## src/rtl/wb_stage_pkg.sv

```systemverilog
// Shared CPU definitions used by the writeback stage: load encodings,
// the register-file write request type and the load-data formatter.
package wb_stage_pkg;

    localparam logic [2:0] F3_LB  = 3'b000;
    localparam logic [2:0] F3_LH  = 3'b001;
    localparam logic [2:0] F3_LW  = 3'b010;
    localparam logic [2:0] F3_LBU = 3'b100;
    localparam logic [2:0] F3_LHU = 3'b101;

    typedef struct packed {
        logic [4:0]  rd;
        logic [31:0] data;
    } wb_req_t;

    // Halfword selection uses only addr_lo[1]; unknown funct3 passes the word through.
    function automatic logic [31:0] format_load(input logic [2:0]  funct3,
                                                input logic [1:0]  addr_lo,
                                                input logic [31:0] rdata);
        logic [7:0]  byte_sel;
        logic [15:0] half_sel;
        logic [31:0] result;

        case (addr_lo)
            2'd0:    byte_sel = rdata[7:0];
            2'd1:    byte_sel = rdata[15:8];
            2'd2:    byte_sel = rdata[23:16];
            default: byte_sel = rdata[31:24];
        endcase

        half_sel = addr_lo[1] ? rdata[31:16] : rdata[15:0];

        case (funct3)
            F3_LB:   result = {{24{byte_sel[7]}}, byte_sel};
            F3_LH:   result = {{16{half_sel[15]}}, half_sel};
            F3_LW:   result = rdata;
            F3_LBU:  result = {24'd0, byte_sel};
            F3_LHU:  result = {16'd0, half_sel};
            default: result = rdata;
        endcase
        return result;
    endfunction

endpackage

```

## src/rtl/wb_fifo.sv

```systemverilog
// In-order queue for long-latency unit responses awaiting a free writeback slot.
// DEPTH must be a power of two so the pointers wrap naturally.
module wb_fifo
    import wb_stage_pkg::*;
#(
    parameter int DEPTH = 2
) (
    input  logic           clk,
    input  logic           rst,
    input  logic           push,
    input  logic           pop,
    input  wb_req_t        push_data,
    output wb_req_t        head,
    output logic           full,
    output logic           empty,
    output logic [DEPTH:0] count
);

    localparam int PTR_W = (DEPTH > 1) ? $clog2(DEPTH) : 1;
    localparam int CNT_W = DEPTH + 1;

    wb_req_t           mem_q [DEPTH];
    wb_req_t           mem_d [DEPTH];
    logic [PTR_W-1:0]  wr_ptr_q, wr_ptr_d;
    logic [PTR_W-1:0]  rd_ptr_q, rd_ptr_d;
    logic [CNT_W-1:0]  count_q, count_d;

    always_comb begin
        mem_d    = mem_q;
        wr_ptr_d = wr_ptr_q;
        rd_ptr_d = rd_ptr_q;
        count_d  = count_q;

        if (push) begin
            mem_d[wr_ptr_q] = push_data;
            wr_ptr_d        = wr_ptr_q + PTR_W'(1);
        end
        if (pop) begin
            rd_ptr_d = rd_ptr_q + PTR_W'(1);
        end

        case ({push, pop})
            2'b10:   count_d = count_q + CNT_W'(1);
            2'b01:   count_d = count_q - CNT_W'(1);
            default: count_d = count_q;
        endcase
    end

    always_ff @(posedge clk or posedge rst) begin
        if (rst) begin
            wr_ptr_q <= '0;
            rd_ptr_q <= '0;
            count_q  <= '0;
        end else begin
            wr_ptr_q <= wr_ptr_d;
            rd_ptr_q <= rd_ptr_d;
            count_q  <= count_d;
        end
    end

    // Payload storage needs no reset; occupancy alone decides what is valid.
    always_ff @(posedge clk) begin
        mem_q <= mem_d;
    end

    assign head  = mem_q[rd_ptr_q];
    assign full  = (count_q == CNT_W'(DEPTH));
    assign empty = (count_q == '0);
    assign count = count_q;

endmodule

```

## src/rtl/wb_stage.sv

```systemverilog
// Writeback stage: owns the single register-file write port, arbitrating between
// the pipeline result and queued long-latency responses, with a starvation stall.
module wb_stage
    import wb_stage_pkg::*;
#(
    parameter int LU_FIFO_DEPTH = 2,
    parameter int STARVE_LIMIT  = 8
) (
    input  logic        clk,
    input  logic        rst,
    input  logic        i_M_wb_en,
    input  logic [4:0]  i_M_rd_index,
    input  logic        i_M_is_load,
    input  logic [2:0]  i_M_funct3,
    input  logic [1:0]  i_M_addr_lo,
    input  logic [31:0] i_M_alu_result,
    input  logic [31:0] i_M_ld_rdata,
    input  logic        i_lu_valid,
    input  logic [4:0]  i_lu_rd_index,
    input  logic [31:0] i_lu_data,
    output logic        o_lu_ready,
    output logic        o_stall_req,
    output logic        o_wb_en,
    output logic [4:0]  o_wb_rd_index,
    output logic [31:0] o_wb_data
);

    localparam int STV_W = $clog2(STARVE_LIMIT + 1);

    wb_req_t                fifo_head;
    wb_req_t                lu_req;
    logic                   fifo_full;
    logic                   fifo_empty;
    logic [LU_FIFO_DEPTH:0] fifo_count;
    logic                   fifo_push;
    logic                   fifo_pop;

    logic                   pipe_busy;
    logic                   lu_keep;
    logic [31:0]            pipe_data;

    logic                   stall_q, stall_d;
    logic [STV_W-1:0]       starve_q, starve_d;
    logic                   wb_en_q, wb_en_d;
    logic [4:0]             wb_rd_q, wb_rd_d;
    logic [31:0]            wb_data_q, wb_data_d;

    assign lu_req    = '{rd: i_lu_rd_index, data: i_lu_data};
    // A stall cycle turns the MEM slot into a bubble so the queue head can retire.
    assign pipe_busy = i_M_wb_en && (i_M_rd_index != '0) && !stall_q;
    // Responses to x0 are handshaken but never occupy a queue entry or write slot.
    assign lu_keep   = i_lu_valid && !fifo_full && (i_lu_rd_index != '0);
    assign pipe_data = i_M_is_load ? format_load(i_M_funct3, i_M_addr_lo, i_M_ld_rdata)
                                   : i_M_alu_result;

    always_comb begin
        fifo_push = 1'b0;
        fifo_pop  = 1'b0;
        wb_en_d   = 1'b0;
        wb_rd_d   = wb_rd_q;
        wb_data_d = wb_data_q;

        if (pipe_busy) begin
            wb_en_d   = 1'b1;
            wb_rd_d   = i_M_rd_index;
            wb_data_d = pipe_data;
            fifo_push = lu_keep;
        end else if (!fifo_empty) begin
            wb_en_d   = 1'b1;
            wb_rd_d   = fifo_head.rd;
            wb_data_d = fifo_head.data;
            fifo_pop  = 1'b1;
            fifo_push = lu_keep;
        end else if (lu_keep) begin
            wb_en_d   = 1'b1;
            wb_rd_d   = lu_req.rd;
            wb_data_d = lu_req.data;
        end
    end

    always_comb begin
        starve_d = starve_q;
        if (fifo_pop || (fifo_count == '0)) begin
            starve_d = '0;
        end else if (starve_q != STV_W'(STARVE_LIMIT)) begin
            starve_d = starve_q + STV_W'(1);
        end
        stall_d = (starve_d == STV_W'(STARVE_LIMIT));
    end

    always_ff @(posedge clk or posedge rst) begin
        if (rst) begin
            stall_q   <= 1'b0;
            starve_q  <= '0;
            wb_en_q   <= 1'b0;
            wb_rd_q   <= '0;
            wb_data_q <= '0;
        end else begin
            stall_q   <= stall_d;
            starve_q  <= starve_d;
            wb_en_q   <= wb_en_d;
            wb_rd_q   <= wb_rd_d;
            wb_data_q <= wb_data_d;
        end
    end

    wb_fifo #(
        .DEPTH (LU_FIFO_DEPTH)
    ) u_lu_fifo (
        .clk       (clk),
        .rst       (rst),
        .push      (fifo_push),
        .pop       (fifo_pop),
        .push_data (lu_req),
        .head      (fifo_head),
        .full      (fifo_full),
        .empty     (fifo_empty),
        .count     (fifo_count)
    );

    assign o_lu_ready    = !fifo_full;
    assign o_stall_req   = stall_q;
    assign o_wb_en       = wb_en_q;
    assign o_wb_rd_index = wb_rd_q;
    assign o_wb_data     = wb_data_q;

endmodule

```

## config.mk

```make
export PLATFORM = asap7
export DESIGN_NAME = wb_stage
export DESIGN_NICKNAME = d
export VERILOG_FILES = /design/src/rtl/wb_stage_pkg.sv /design/src/rtl/wb_fifo.sv /design/src/rtl/wb_stage.sv
export SDC_FILE = /design/constraint.sdc
export NUM_CORES = 1
export LEC_CHECK = 0
export ABC_CLOCK_PERIOD_IN_PS = 572
export CAP_MARGIN = 25
export CORE_UTILIZATION = 35
export CORNER = BC
export CTS_BUF_LIST = BUFx8_ASAP7_75t_R
export DETAILED_ROUTE_END_ITERATION = 16
export DONT_BUFFER_PORTS = 1
export SKIP_CTS_REPAIR_TIMING = 1
export SYNTH_ARGS = -nofsm -noshare
export SYNTH_HDL_FRONTEND = slang
export SYNTH_SLANG_ARGS = --single-unit
export TNS_END_PERCENT = 5
```

## constraint.sdc

```tcl
# times in ps, capacitances in fF
create_clock -name clk -period 572 [get_ports clk]
set_input_delay 57.2 -clock clk [delete_from_list [all_inputs] [get_ports clk]]
set_output_delay 57.2 -clock clk [all_outputs]
set_load 2 [all_outputs]
```

==> out/qor_table.md, run 1 <==
| Quantity | Value | Unit |
| --- | --- | --- |
| Static Leakage | 0.0607 | uW |
| Fraction of layout cells with a size suffix above 1 | 0.331 | - |
| Share of the synthesized area in the top cell type | 0.195 | - |
| Count of buffers inserted at the top-level ports | 0 | - |
| Number of violations of the max-capacitance limit | 0 | - |
| Clock Tree Root | BUFx8_ASAP7_75t_R | - |
| Wire length of the first global-routing pass | 4030 | um |
| Routed length on M2 | 949 | um |
| Setup clock skew after layout | 3.07 | ps |
| Worst-case register-to-register setup slack | 186 | ps |
| Arrival time of the worst setup path | 418 | ps |
| Initial Utilization | 0.356 | - |
| Crit start category | register | - |
| Area of the core | 312 | sq um |
| Clk slew on worst S/H paths | 13 | ps |
| Area of the mapped netlist | 111 | sq um |
| Slew Limit Headroom | 0.386 | - |
| Power density over the cells | 16200 | nW/um^2 |
| Setup crit end kind | register | - |
| Post-layout instance area | 114 | sq um |
| Nets | 970 | - |
| Total overflow reported by the global router | 0 | - |
| DR WL M4 | 382 | um |
| Average wire length per cell after detail routing | 2.78 | um |
| Top post-synthesis cells by area | DFFHQNx1_ASAP7_75t_R (19%), DFFASRHQNx1_ASAP7_75t_R (16%), OA211x2_ASAP7_75t_R (7.5%), AO21x1_ASAP7_75t_R (7.1%), NOR2x1_ASAP7_75t_R (6.6%) | - |
| TritonCTS Sinks | 122 | - |
| Final wirelength | 2770 | um |
| Die W | 19.8 | um |
| Final Wtd Congestion | 0.573 | - |
| Share of flip-flops with an asynchronous set or reset after synthesis | 0.393 | - |
| Post-DRT Antenna Nets | 0 | - |
| M3 Wirelength | 1230 | um |
| Clock buffers created by TritonCTS | 17 | - |
| Unrepaired setup endpoints after global routing | no | - |
| Number of DRC markers in iteration 0 | 316 | - |
| Tightest Pin Transition | 196 | ps |
| Fin crit period | 386 | ps |
| Cells on worst reg2reg path | 5 | - |
| Worst reg2reg endpoint | o_wb_data[24] | - |
| Maximum number of pins on one net before global-route repair | 63 | - |
| Number of global-route vias before repair | 7036 | - |
| Result of the run | finished clean | - |
| Avg Synthesized Cell Area | 0.129 | sq um |
| Number of buffers between clock root and the deepest sink | 2 | - |
| Pre-CTS worst setup slack | 192 | ps |
| Terminating pin of the worst hold path | u_lu_fifo.mem_q[56] | - |
| Die Footprint | 392 | sq um |
| Worst hold margin | 10.5 | ps |
| Final setup vio count | 0 | - |
| Number of warnings issued by yosys | 1 | - |
| Most common flop cell mapped by yosys | DFFHQNx1_ASAP7_75t_R | - |
| Part of the Yosys area used for sequential elements | 0.359 | - |
| Average via count per standard cell | 7.93 | - |
| Final standard cell utilization of the core | 0.367 | - |
| Biggest area consumer among synthesized cells | DFFHQNx1_ASAP7_75t_R | - |
| Estimated wirelength of the detail-placed design | 2040 | um |
| Clock tree from TritonCTS | built | - |
| Total track usage | 0.0848 | - |
| Required time of the critical path | 605 | ps |
| Achievable Freq | 2.59 | GHz |
| Filler cell count in the final layout | 1559 | - |
| Crit Path Max Fanout | 33 | - |
| Drt first pass iters | 5 | - |
| Number of H-tree levels | 4 | - |
| Area Growth Syn to Fin | 3.14 | % |
| Final Max Slew Viols | 0 | - |
| Startpoint of the tightest hold check path | i_lu_data[19] | - |
| Largest vdd supply drop | 4.32 | mV |
| Kind of path behind the tightest hold check | primary input to register | - |
| Vias post-DR | 7908 | - |
| Post-synthesis cell type count | 39 | - |
| Setup TNS Final | 0 | ps |
| Synthesis-stage register bit count | 122 | - |
| Tcrit/Tclk final | 0.674 | - |
| # diodes | 0 | - |
| Standard-cell row count | 65 | - |
| Number of cells on the worst hold path | 1 | - |
| Clock Latency Late Sink | 47 | ps |
| Worst flop-to-flop path startpoint | u_lu_fifo.count[0] | - |
| Type of the worst setup path | register to register | - |
| Cell area after placement | 110 | sq um |
| Least setup slack across all paths after layout | 186 | ps |
| Count of final hold-check violations | 0 | - |
| Post-detailed-route DRC marker count | 0 | - |
| Cell count after synthesis | 860 | - |
| Number of ports placed on the die boundary | 156 | - |
| Top Metal Used | M5 | - |
| Die Y | 19.8 | um |
[synthesized netlist by cell type (3+ instances only)]
| cell type | n |
|---|---|
| XNOR2x2_ASAP7_75t_R | 3 |
| BUFx12f_ASAP7_75t_R | 7 |
| OA31x2_ASAP7_75t_R | 8 |
| AND4x1_ASAP7_75t_R | 9 |
| OA211x2_ASAP7_75t_R | 71 |
| DFFASRHQNx1_ASAP7_75t_R | 48 |
| BUFx3_ASAP7_75t_R | 14 |
| DFFHQNx1_ASAP7_75t_R | 74 |
| OAI21x1_ASAP7_75t_R | 3 |
| OR2x2_ASAP7_75t_R | 9 |
| AND3x1_ASAP7_75t_R | 15 |
| OR3x1_ASAP7_75t_R | 11 |
| OA22x2_ASAP7_75t_R | 19 |
| NAND2x1_ASAP7_75t_R | 40 |
| AOI21x1_ASAP7_75t_R | 10 |
| AND2x2_ASAP7_75t_R | 33 |
| AOI22x1_ASAP7_75t_R | 7 |
| OA21x2_ASAP7_75t_R | 44 |
| OA33x2_ASAP7_75t_R | 8 |
| AO221x1_ASAP7_75t_R | 26 |
| AO21x1_ASAP7_75t_R | 90 |
| BUFx2_ASAP7_75t_R | 52 |
| OAI22x1_ASAP7_75t_R | 5 |
| OR4x1_ASAP7_75t_R | 7 |
| AO21x2_ASAP7_75t_R | 54 |
| NOR2x1_ASAP7_75t_R | 84 |
| INVx1_ASAP7_75t_R | 88 |
| AO32x1_ASAP7_75t_R | 4 |
[power by group]
part / total [uW] / leakage, uW / switching (uW) / internal [uW]
Combinational: 838 / 0.0401 / 392 / 446
Sequential: 712 / 0.0170 / 120 / 591
Clock: 300 / 0.00359 / 129 / 172
[state kept, by name, summed over array words and instances, names as in the netlist]
signal,flops
u_lu_fifo.count,3
starve_q,4
o_wb_data,32
u_lu_fifo.wr_ptr_q,1
o_stall_req,1
o_wb_en,1
u_lu_fifo.rd_ptr_q,1
o_wb_rd_index,5
u_lu_fifo.mem_q,74
[layer usage]
metal  track usage  vias to the layer above
M1               -                     2981
M2           0.178                     4233
M3           0.158                      563
M4          0.0447                      131
M5          0.0377                        0
M6               0                        0
M7               0                        -
[how the worst max path moves through the flow]
stage                               end  slack, ps               start
detailed placement        o_wb_data[25]        192  u_lu_fifo.count[0]
floorplan           u_lu_fifo.mem_q[38]        357     i_M_rd_index[4]
global route              o_wb_data[21]        170  u_lu_fifo.count[0]
CTS                       o_wb_data[16]        191  u_lu_fifo.count[0]
global placement          o_wb_data[25]        196  u_lu_fifo.count[0]
finish                    o_wb_data[24]        186  u_lu_fifo.count[0]
[placed cells by master (no fill, tap or decap), types with 4 or more instances in the layout]
master and instances:
OA31x2_ASAP7_75t_R 8, AOI21x1_ASAP7_75t_R 10, OR4x1_ASAP7_75t_R 7, NOR2x1_ASAP7_75t_R 84, OR2x2_ASAP7_75t_R 9, AO21x1_ASAP7_75t_R 90
AO32x1_ASAP7_75t_R 4, AO21x2_ASAP7_75t_R 54, OA33x2_ASAP7_75t_R 8, BUFx8_ASAP7_75t_R 21, OA22x2_ASAP7_75t_R 19, AND3x1_ASAP7_75t_R 15
AO221x1_ASAP7_75t_R 26, DFFHQNx1_ASAP7_75t_R 74, INVx1_ASAP7_75t_R 93, AND4x1_ASAP7_75t_R 9, OA211x2_ASAP7_75t_R 71, AND2x2_ASAP7_75t_R 33
DFFASRHQNx1_ASAP7_75t_R 48, OR3x1_ASAP7_75t_R 11, AOI22x1_ASAP7_75t_R 7, TIEHIx1_ASAP7_75t_R 48, NAND2x1_ASAP7_75t_R 40, OAI22x1_ASAP7_75t_R 5
OA21x2_ASAP7_75t_R 44
[final cells by class]
class | instances | area (sq um) | share of cell area
clock buffers | 21 | 3.67 | 0.0321
clock inverters | 11 | 0.671 | 0.00586
inverters | 89 | 3.91 | 0.0341
multi-input cells | 571 | 59.8 | 0.523
flip-flops and latches | 122 | 39.8 | 0.348
well taps | 130 | 3.79 | 0.0331
tie cells | 48 | 2.10 | 0.0183
repair buffers | 5 | 0.671 | 0.00586
[per-stage QoR]
step                total power (uW)  cells
floorplan                       1530    907
global placement                1560    964
detailed placement              1560    965
CTS                             1860    997
global route                    1920    997
finish                          1850    997
[critical path, cell delays in order (launching register included)]
cell                     delay, ps
DFFASRHQNx1_ASAP7_75t_R         60
NAND3x1_ASAP7_75t_R             79
AO21x2_ASAP7_75t_R              44
NOR2x2_ASAP7_75t_R              47
INVx1_ASAP7_75t_R               87
OA22x2_ASAP7_75t_R              33
[cell families (layout without fill, tap and decap cells)]
logic type / count (synthesis) / after routing / share of synthesized area
other: 1 / 48 / 0.000394
AND/OR/NAND/NOR: 215 / 215 / 0.174
AO/OA/AOI/OAI: 352 / 352 / 0.359
flip-flops: 122 / 122 / 0.359
buffers and inverters: 166 / 126 / 0.102
XOR/XNOR: 4 / 4 / 0.00578
Power figures use the tool's default switching activity.
==> inputs of run 2 (changes only) <==
--- a/config.mk
+++ b/config.mk
@@ -5,7 +5,8 @@
 export SDC_FILE = /design/constraint.sdc
 export NUM_CORES = 1
 export LEC_CHECK = 0
-export ABC_CLOCK_PERIOD_IN_PS = 572
+export ABC_AREA = 1
+export ABC_CLOCK_PERIOD_IN_PS = 380
 export CAP_MARGIN = 25
 export CORE_UTILIZATION = 35
 export CORNER = BC
==> constraint.sdc (replaced) <==
# times in ps, capacitances in fF
create_clock -name clk -period 380 [get_ports clk]
set_input_delay 38 -clock clk [delete_from_list [all_inputs] [get_ports clk]]
set_output_delay 38 -clock clk [all_outputs]
set_load 2 [all_outputs]
==> out/qor_table.md, run 2 <==
| Quantity | Value | Unit |
| --- | --- | --- |
| Result of the run | finished clean | - |
| Total chip power | 2740 | uW |
| Drt first pass iters | 4 | - |
| Required time of the critical path | 423 | ps |
| Final Wtd Congestion | 0.592 | - |
| Die Footprint | 396 | sq um |
| Combinational family with the most area after synthesis | compound AO/OA/AOI/OAI gates | - |
| Wire length of the first global-routing pass | 3810 | um |
| Final Max Slew Viols | 0 | - |
| Top post-synthesis cells by area | DFFHQNx1_ASAP7_75t_R (19%), DFFASRHQNx1_ASAP7_75t_R (16%), OAI21x1_ASAP7_75t_R (11%), NAND2x1_ASAP7_75t_R (8.7%), AOI21x1_ASAP7_75t_R (8.1%) | - |
| Most frequent standard cell in the layout excluding fill and tap cells | INVx1_ASAP7_75t_R | - |
| Kind of path behind the tightest hold check | primary input to async pin | - |
| Post-detailed-route DRC marker count | 0 | - |
| M3 track utilization from global routing | 0.136 | - |
| Most frequent cells in the layout | INVx1_ASAP7_75t_R (117), NAND2x1_ASAP7_75t_R (111), OAI21x1_ASAP7_75t_R (109) | - |
| TritonCTS Sinks | 122 | - |
| Total overflow reported by the global router | 0 | - |
| Vias post-DR | 7880 | - |
| M2 layer usage reported by global route | 0.183 | - |
| Number of global-route vias before repair | 6903 | - |
| Biggest register | u_lu_fifo.mem_q | - |
| Synthesis-stage register bit count | 122 | - |
| Fraction of layout cells with a size suffix above 1 | 0.199 | - |
| Clock Tree Root | BUFx8_ASAP7_75t_R | - |
| Number of flip-flops in the largest register | 74 | - |
| Share of the synthesized area in the top cell type | 0.192 | - |
| Standard-cell row count | 66 | - |
| Static Leakage | 0.0656 | uW |
| Cell count after synthesis | 924 | - |
| Post-synthesis cell type count | 24 | - |
| Count of final hold-check violations | 0 | - |
| Count of placed standard cells including taps | 1058 | - |
| Number of ports placed on the die boundary | 156 | - |
| Setup clock skew after layout | 4.02 | ps |
| Count of buffers inserted at the top-level ports | 0 | - |
| Series of cell instances along the critical path | AND3x1, NAND2x2, NAND2x2, NOR2x2, BUFx6f, NAND2x1, OAI21x1 | - |
| Number of violations of the max-capacitance limit | 0 | - |
| Path length in cells of the critical path | 7 | - |
| Share of synthesized cell area in and, or, nand and nor gates | 0.222 | - |
| Power density over the cells | 22300 | nW/um^2 |
| Number of H-tree levels | 4 | - |
| Area of the core | 319 | sq um |
| Clk slew on worst S/H paths | 12 | ps |
| # diodes | 0 | - |
| Setup crit end kind | register | - |
| Post-route non-filler standard cell count | 1135 | - |
| Cells on worst reg2reg path | 7 | - |
| Part of the Yosys area used for sequential elements | 0.354 | - |
| Share of the synthesized area in compound gates (AO/OA/AOI/OAI) | 0.323 | - |
| Final wirelength | 2610 | um |
| Slowest library cell on the worst path | DFFASRHQNx1_ASAP7_75t_R | - |
| Maximum single-stage delay on the critical path | 65 | ps |
| Clock Latency Late Sink | 48 | ps |
| Tightest Pin Transition | 178 | ps |
| M4 Resource Use GR | 0.0383 | - |
| Estimated wirelength of the detail-placed design | 1950 | um |
| Post-synthesis share of cell area spent on xor and xnor gates | 0.00857 | - |
| Tcrit/Tclk final | 0.814 | - |
| Biggest area consumer among synthesized cells | DFFHQNx1_ASAP7_75t_R | - |
| Die Y | 19.9 | um |
| Post-DRT Antenna Nets | 0 | - |
| Adder and majority gate portion of the synthesized area | 0 | - |
| Initial Utilization | 0.352 | - |
| Unrepaired setup endpoints after global routing | no | - |
| Crit start category | register | - |
| Top post-synthesis cells by count | INVx1_ASAP7_75t_R (117), NAND2x1_ASAP7_75t_R (111), OAI21x1_ASAP7_75t_R (109) | - |
| Average wire length per cell after detail routing | 2.30 | um |
| Cell with the most instances after synthesis | INVx1_ASAP7_75t_R | - |
| Area of the mapped netlist | 112 | sq um |
| Average via count per standard cell | 6.94 | - |
| Type of the worst setup path | register to register | - |
| Crit Path Max Fanout | 36 | - |
| Largest vdd supply drop | 4.08 | mV |
| Number of DRC markers in iteration 0 | 145 | - |
| Avg Synthesized Cell Area | 0.121 | sq um |
| Total track usage | 0.0786 | - |
| Most common flop cell mapped by yosys | DFFHQNx1_ASAP7_75t_R | - |
| Number of buffers between clock root and the deepest sink | 2 | - |
| Nets | 1106 | - |
| Number of warnings issued by yosys | 1 | - |
| Most crowded layer after global routing | M2 | - |
| Achievable Freq | 3.23 | GHz |
| Slew Limit Headroom | 0.445 | - |
| Clock tree from TritonCTS | built | - |
| Delay-heaviest family, CP | simple AND/OR/NAND/NOR gates | - |
| Final setup vio count | 0 | - |
| Area Growth Syn to Fin | 9.34 | % |
| Die W | 19.9 | um |
| Clock buffers created by TritonCTS | 17 | - |
| Share of flip-flops with an asynchronous set or reset after synthesis | 0.393 | - |
| CP most frequent cell | NAND2x2_ASAP7_75t_R | - |
| Setup TNS Final | 0 | ps |
| Maximum number of pins on one net before global-route repair | 54 | - |
| Filler cell count in the final layout | 1670 | - |
| Buffers plus inverters on the worst setup path | 1 | - |
| Fin crit period | 309 | ps |
| Arrival time of the worst setup path | 353 | ps |
[run 2: cell types whose count changed in the layout (fill, tap and decap cells not counted), moves of 13 or more]
| cell | before | now |
|---|---|---|
| OAI21x1_ASAP7_75t_R | 3 | 109 |
| NAND2x1_ASAP7_75t_R | 40 | 111 |
| OA211x2_ASAP7_75t_R | 71 | 0 |
| AOI21x1_ASAP7_75t_R | 10 | 78 |
| AO21x2_ASAP7_75t_R | 54 | 0 |
| BUFx2_ASAP7_75t_R | 0 | 45 |
| AO221x1_ASAP7_75t_R | 26 | 0 |
| INVx1_ASAP7_75t_R | 93 | 117 |
| AND2x2_ASAP7_75t_R | 33 | 53 |
| OA22x2_ASAP7_75t_R | 19 | 0 |
| AND3x1_ASAP7_75t_R | 15 | 30 |
| AO21x1_ASAP7_75t_R | 90 | 103 |
| NOR2x1_ASAP7_75t_R | 84 | 71 |
[run 2: power breakdown]
group | switching, uW | total [uW] | internal [uW]
sequential | 206 | 1100 | 891
clock | 220 | 466 | 246
combinational | 686 | 1180 | 493
[run 2: metal layers]
metal | up-vias | routed length [um] | part of all wire
M2 | 4283 | 1070 | 0.41
M1 | 3072 | - | -
M4 | 99 | 302 | 0.12
M5 | 0 | 115 | 0.044
M7 | - | 0 | 0
M6 | 0 | 0 | 0
M3 | 426 | 1120 | 0.43
[run 2: path summary, 6_finish.rpt]
path	from	end	slack [ps]
setup / recovery	u_lu_fifo.count[2]	u_lu_fifo.mem_q[63]	71
hold / removal	rst	o_wb_data[8]	2
setup reg to reg	u_lu_fifo.count[2]	u_lu_fifo.mem_q[63]	71
hold reg to reg	u_lu_fifo.mem_q[71]	u_lu_fifo.mem_q[71]	35
max in group asynchronous	rst	o_wb_data[25]	332
min in group clk	i_lu_rd_index[1]	o_wb_rd_index[1]	3
[run 2: final cells by class]
| type | instances | area (sq um) | share of cell area |
|---|---|---|---|
| clock buffer | 19 | 3.32 | 0.0271 |
| inverter | 117 | 5.12 | 0.0417 |
| clock inverter | 13 | 1.17 | 0.00950 |
| tap | 132 | 3.85 | 0.0314 |
| tie | 48 | 2.10 | 0.0171 |
| sequential | 122 | 39.8 | 0.324 |
| timing repair buffer | 61 | 5.09 | 0.0415 |
| multi-input combinational | 623 | 62.3 | 0.508 |
[run 2: cell families (layout without fill, tap and decap cells)]
group	after synthesis	count (layout)
compound gates	339	339
xor+xnor	6	6
buf+inv	178	210
flops	122	122
other cells	1	48
simple gates	278	278
[run 2: metrics by stage]
| step | cell area, sq um | setup slack (ps) | util | hold slack [ps] |
|---|---|---|---|---|
| 5_1_grt | 123 | 58.7 | 0.385 | 0.0175 |
| 3_5_place_dp | 115 | 70.9 | 0.361 | 34.9 |
| 6_report | 123 | 70.5 | 0.385 | 2.18 |
| 4_1_cts | 119 | 75.7 | 0.375 | -12.5 |
| 2_1_floorplan | 114 | 170 | - | 34.0 |
| 3_3_place_gp | 115 | 76.8 | 0.360 | 34.7 |
==> inputs of run 3 (changes only) <==
--- a/config.mk
+++ b/config.mk
@@ -6,7 +6,7 @@
 export NUM_CORES = 1
 export LEC_CHECK = 0
 export ABC_AREA = 1
-export ABC_CLOCK_PERIOD_IN_PS = 380
+export ABC_CLOCK_PERIOD_IN_PS = 308
 export CAP_MARGIN = 25
 export CORE_UTILIZATION = 35
 export CORNER = BC
==> constraint.sdc (replaced) <==
# times in ps, capacitances in fF
create_clock -name clk -period 308 [get_ports clk]
set_input_delay 30.8 -clock clk [delete_from_list [all_inputs] [get_ports clk]]
set_output_delay 30.8 -clock clk [all_outputs]
set_load 2 [all_outputs]
==> out/qor_table.md, run 3 (synthesized netlist as in run 2, its figures left out) <==
| Quantity | Value | Unit |
| --- | --- | --- |
| Result of the run | finished clean | - |
| Most frequent standard cell in the layout excluding fill and tap cells | BUFx2_ASAP7_75t_R | - |
| Static Leakage | 0.0728 | uW |
| Type of the worst setup path | register to register | - |
| Int Power | 2050 | uW |
| Sw frac | 0.403 | - |
| Clock power frac | 0.158 | - |
| Unrepaired setup endpoints after global routing | no | - |
| Nets | 1233 | - |
| Slew Limit Headroom | 0.546 | - |
| Most frequent cells in the layout | BUFx2_ASAP7_75t_R (165), INVx1_ASAP7_75t_R (118), NAND2x1_ASAP7_75t_R (111) | - |
| Total track usage | 0.0787 | - |
| Estimated wirelength of the detail-placed design | 1970 | um |
| Number of H-tree levels | 4 | - |
| Area Growth Syn to Fin | 17.6 | % |
| Maximum single-stage delay on the critical path | 44 | ps |
| Number of flip-flops in the largest register | 74 | - |
| Worst-case register-to-register setup slack | 38 | ps |
| Die Footprint | 396 | sq um |
| Worst flop-to-flop path startpoint | o_stall_req | - |
| Clock Tree Root | BUFx8_ASAP7_75t_R | - |
| DR WL M4 | 291 | um |
| Final setup vio count | 0 | - |
| Series of cell instances along the critical path | NAND2x1, INVx1, NAND2x2, BUFx3, INVx1, BUFx3, OA21x2, BUFx2, OAI21x1, BUFx2, AOI21x1 | - |
| Crit start category | register | - |
| Setup crit end kind | register | - |
| Average wire length per cell after detail routing | 2.14 | um |
| Fraction of layout cells with a size suffix above 1 | 0.288 | - |
| TritonCTS Sinks | 122 | - |
| Beginning of the critical path | o_stall_req | - |
| Arrival time of the worst setup path | 303 | ps |
| Final Wtd Congestion | 0.577 | - |
| Tightest Pin Transition | 145 | ps |
| Kind of path behind the tightest hold check | primary input to async pin | - |
| Count of buffers inserted at the top-level ports | 0 | - |
| Drt first pass iters | 4 | - |
| Final wirelength | 2700 | um |
| Routed length on M2 | 1110 | um |
| Clock tree from TritonCTS | built | - |
| Buffers plus inverters on the worst setup path | 6 | - |
| # diodes | 0 | - |
| Number of global-route vias before repair | 6789 | - |
| Area of the core | 319 | sq um |
| Power spent charging and discharging nets | 1380 | uW |
| Total chip power | 3430 | uW |
| Largest vdd supply drop | 5.41 | mV |
| Wire length of the first global-routing pass | 3800 | um |
| Cells on worst reg2reg path | 11 | - |
| Total overflow reported by the global router | 0 | - |
| Tcrit/Tclk final | 0.876 | - |
| Achievable Freq | 3.71 | GHz |
| Initial Utilization | 0.352 | - |
| Vias post-DR | 8310 | - |
| Post-DRT Antenna Nets | 0 | - |
| Average via count per standard cell | 6.59 | - |
| Slowest library cell on the worst path | DFFASRHQNx1_ASAP7_75t_R | - |
| Required time of the critical path | 341 | ps |
| Post-detailed-route DRC marker count | 0 | - |
| Number of ports placed on the die boundary | 156 | - |
| Delay-heaviest family, CP | buffers and inverters | - |
| Biggest register | u_lu_fifo.mem_q | - |
| Clock buffers created by TritonCTS | 17 | - |
| Maximum number of pins on one net before global-route repair | 49 | - |
| Final Max Slew Viols | 0 | - |
| Standard-cell row count | 66 | - |
| Number of violations of the max-capacitance limit | 0 | - |
| Combinational fraction of design power | 0.453 | - |
| Filler cell count in the final layout | 1681 | - |
| Clk slew on worst S/H paths | 12 | ps |
| Number of DRC markers in iteration 0 | 183 | - |
| Worst reg2reg endpoint | o_wb_data[31] | - |
| Power density over the cells | 26000 | nW/um^2 |
| Share of power burned in registers | 0.389 | - |
| Setup clock skew after layout | 4.50 | ps |
| Clock Latency Late Sink | 49 | ps |
| Setup TNS Final | 0 | ps |
| Number of buffers between clock root and the deepest sink | 2 | - |
| Fin crit period | 270 | ps |
| Die Y | 19.9 | um |
| Count of final hold-check violations | 0 | - |
| Crit Path Max Fanout | 32 | - |
| Die W | 19.9 | um |
| M3 Wirelength | 1200 | um |
-- run 3: final cells by class --
class	instances	area, sq um	share of cell area
multi-input cells	623	62.3	0.472
clock buffers	18	3.15	0.0239
tie cells	48	2.10	0.0159
flip-flops and latches	122	39.8	0.301
clock inverters	13	1.20	0.00906
inverters	117	5.12	0.0388
repair buffers	188	14.5	0.110
well taps	132	3.85	0.0292
-- run 3: routing by layer --
metal  global-route usage  up-vias  share of wire
M7                      0        -              0
M6                      0        0              0
M5                 0.0352        0          0.037
M4                 0.0360      100           0.11
M3                  0.133      428           0.44
M2                  0.186     4457           0.41
M1                      -     3325              -
-- run 3: power by group through the flow --
| stage | Clock, uW | Sequential, uW | Combinational (uW) |
|---|---|---|---|
| after floorplan | 0 | 1320 | 1370 |
| after global placement | 0 | 1350 | 1450 |
| after detailed placement | 0 | 1360 | 1470 |
| after CTS | 549 | 1340 | 1470 |
| after global routing | 568 | 1350 | 1640 |
| final | 541 | 1340 | 1560 |
-- run 3: worst max path at each step --
stage / endpoint / slack, ps / cells past startpoint
global placement: u_lu_fifo.mem_q[25] / 58 / 9
floorplan: u_lu_fifo.mem_q[38] / 98 / 9
global route: o_wb_data[31] / 29 / 11
CTS: o_wb_data[9] / 53 / 7
finish: o_wb_data[31] / 38 / 11
detailed placement: u_lu_fifo.mem_q[27] / 56 / 9
-- run 3: metrics by stage --
step,instances,util,worst slack [ps],instance area [sq um],hold WS [ps]
after floorplan,971,-,98.0,114,33.6
after global placement,1064,0.363,57.9,115,34.1
after detailed placement,1065,0.363,56.0,116,34.1
after CTS,1096,0.377,53.3,120,-20.3
after global routing,1261,0.414,28.8,132,0.133
final,1261,0.414,38.3,132,1.02
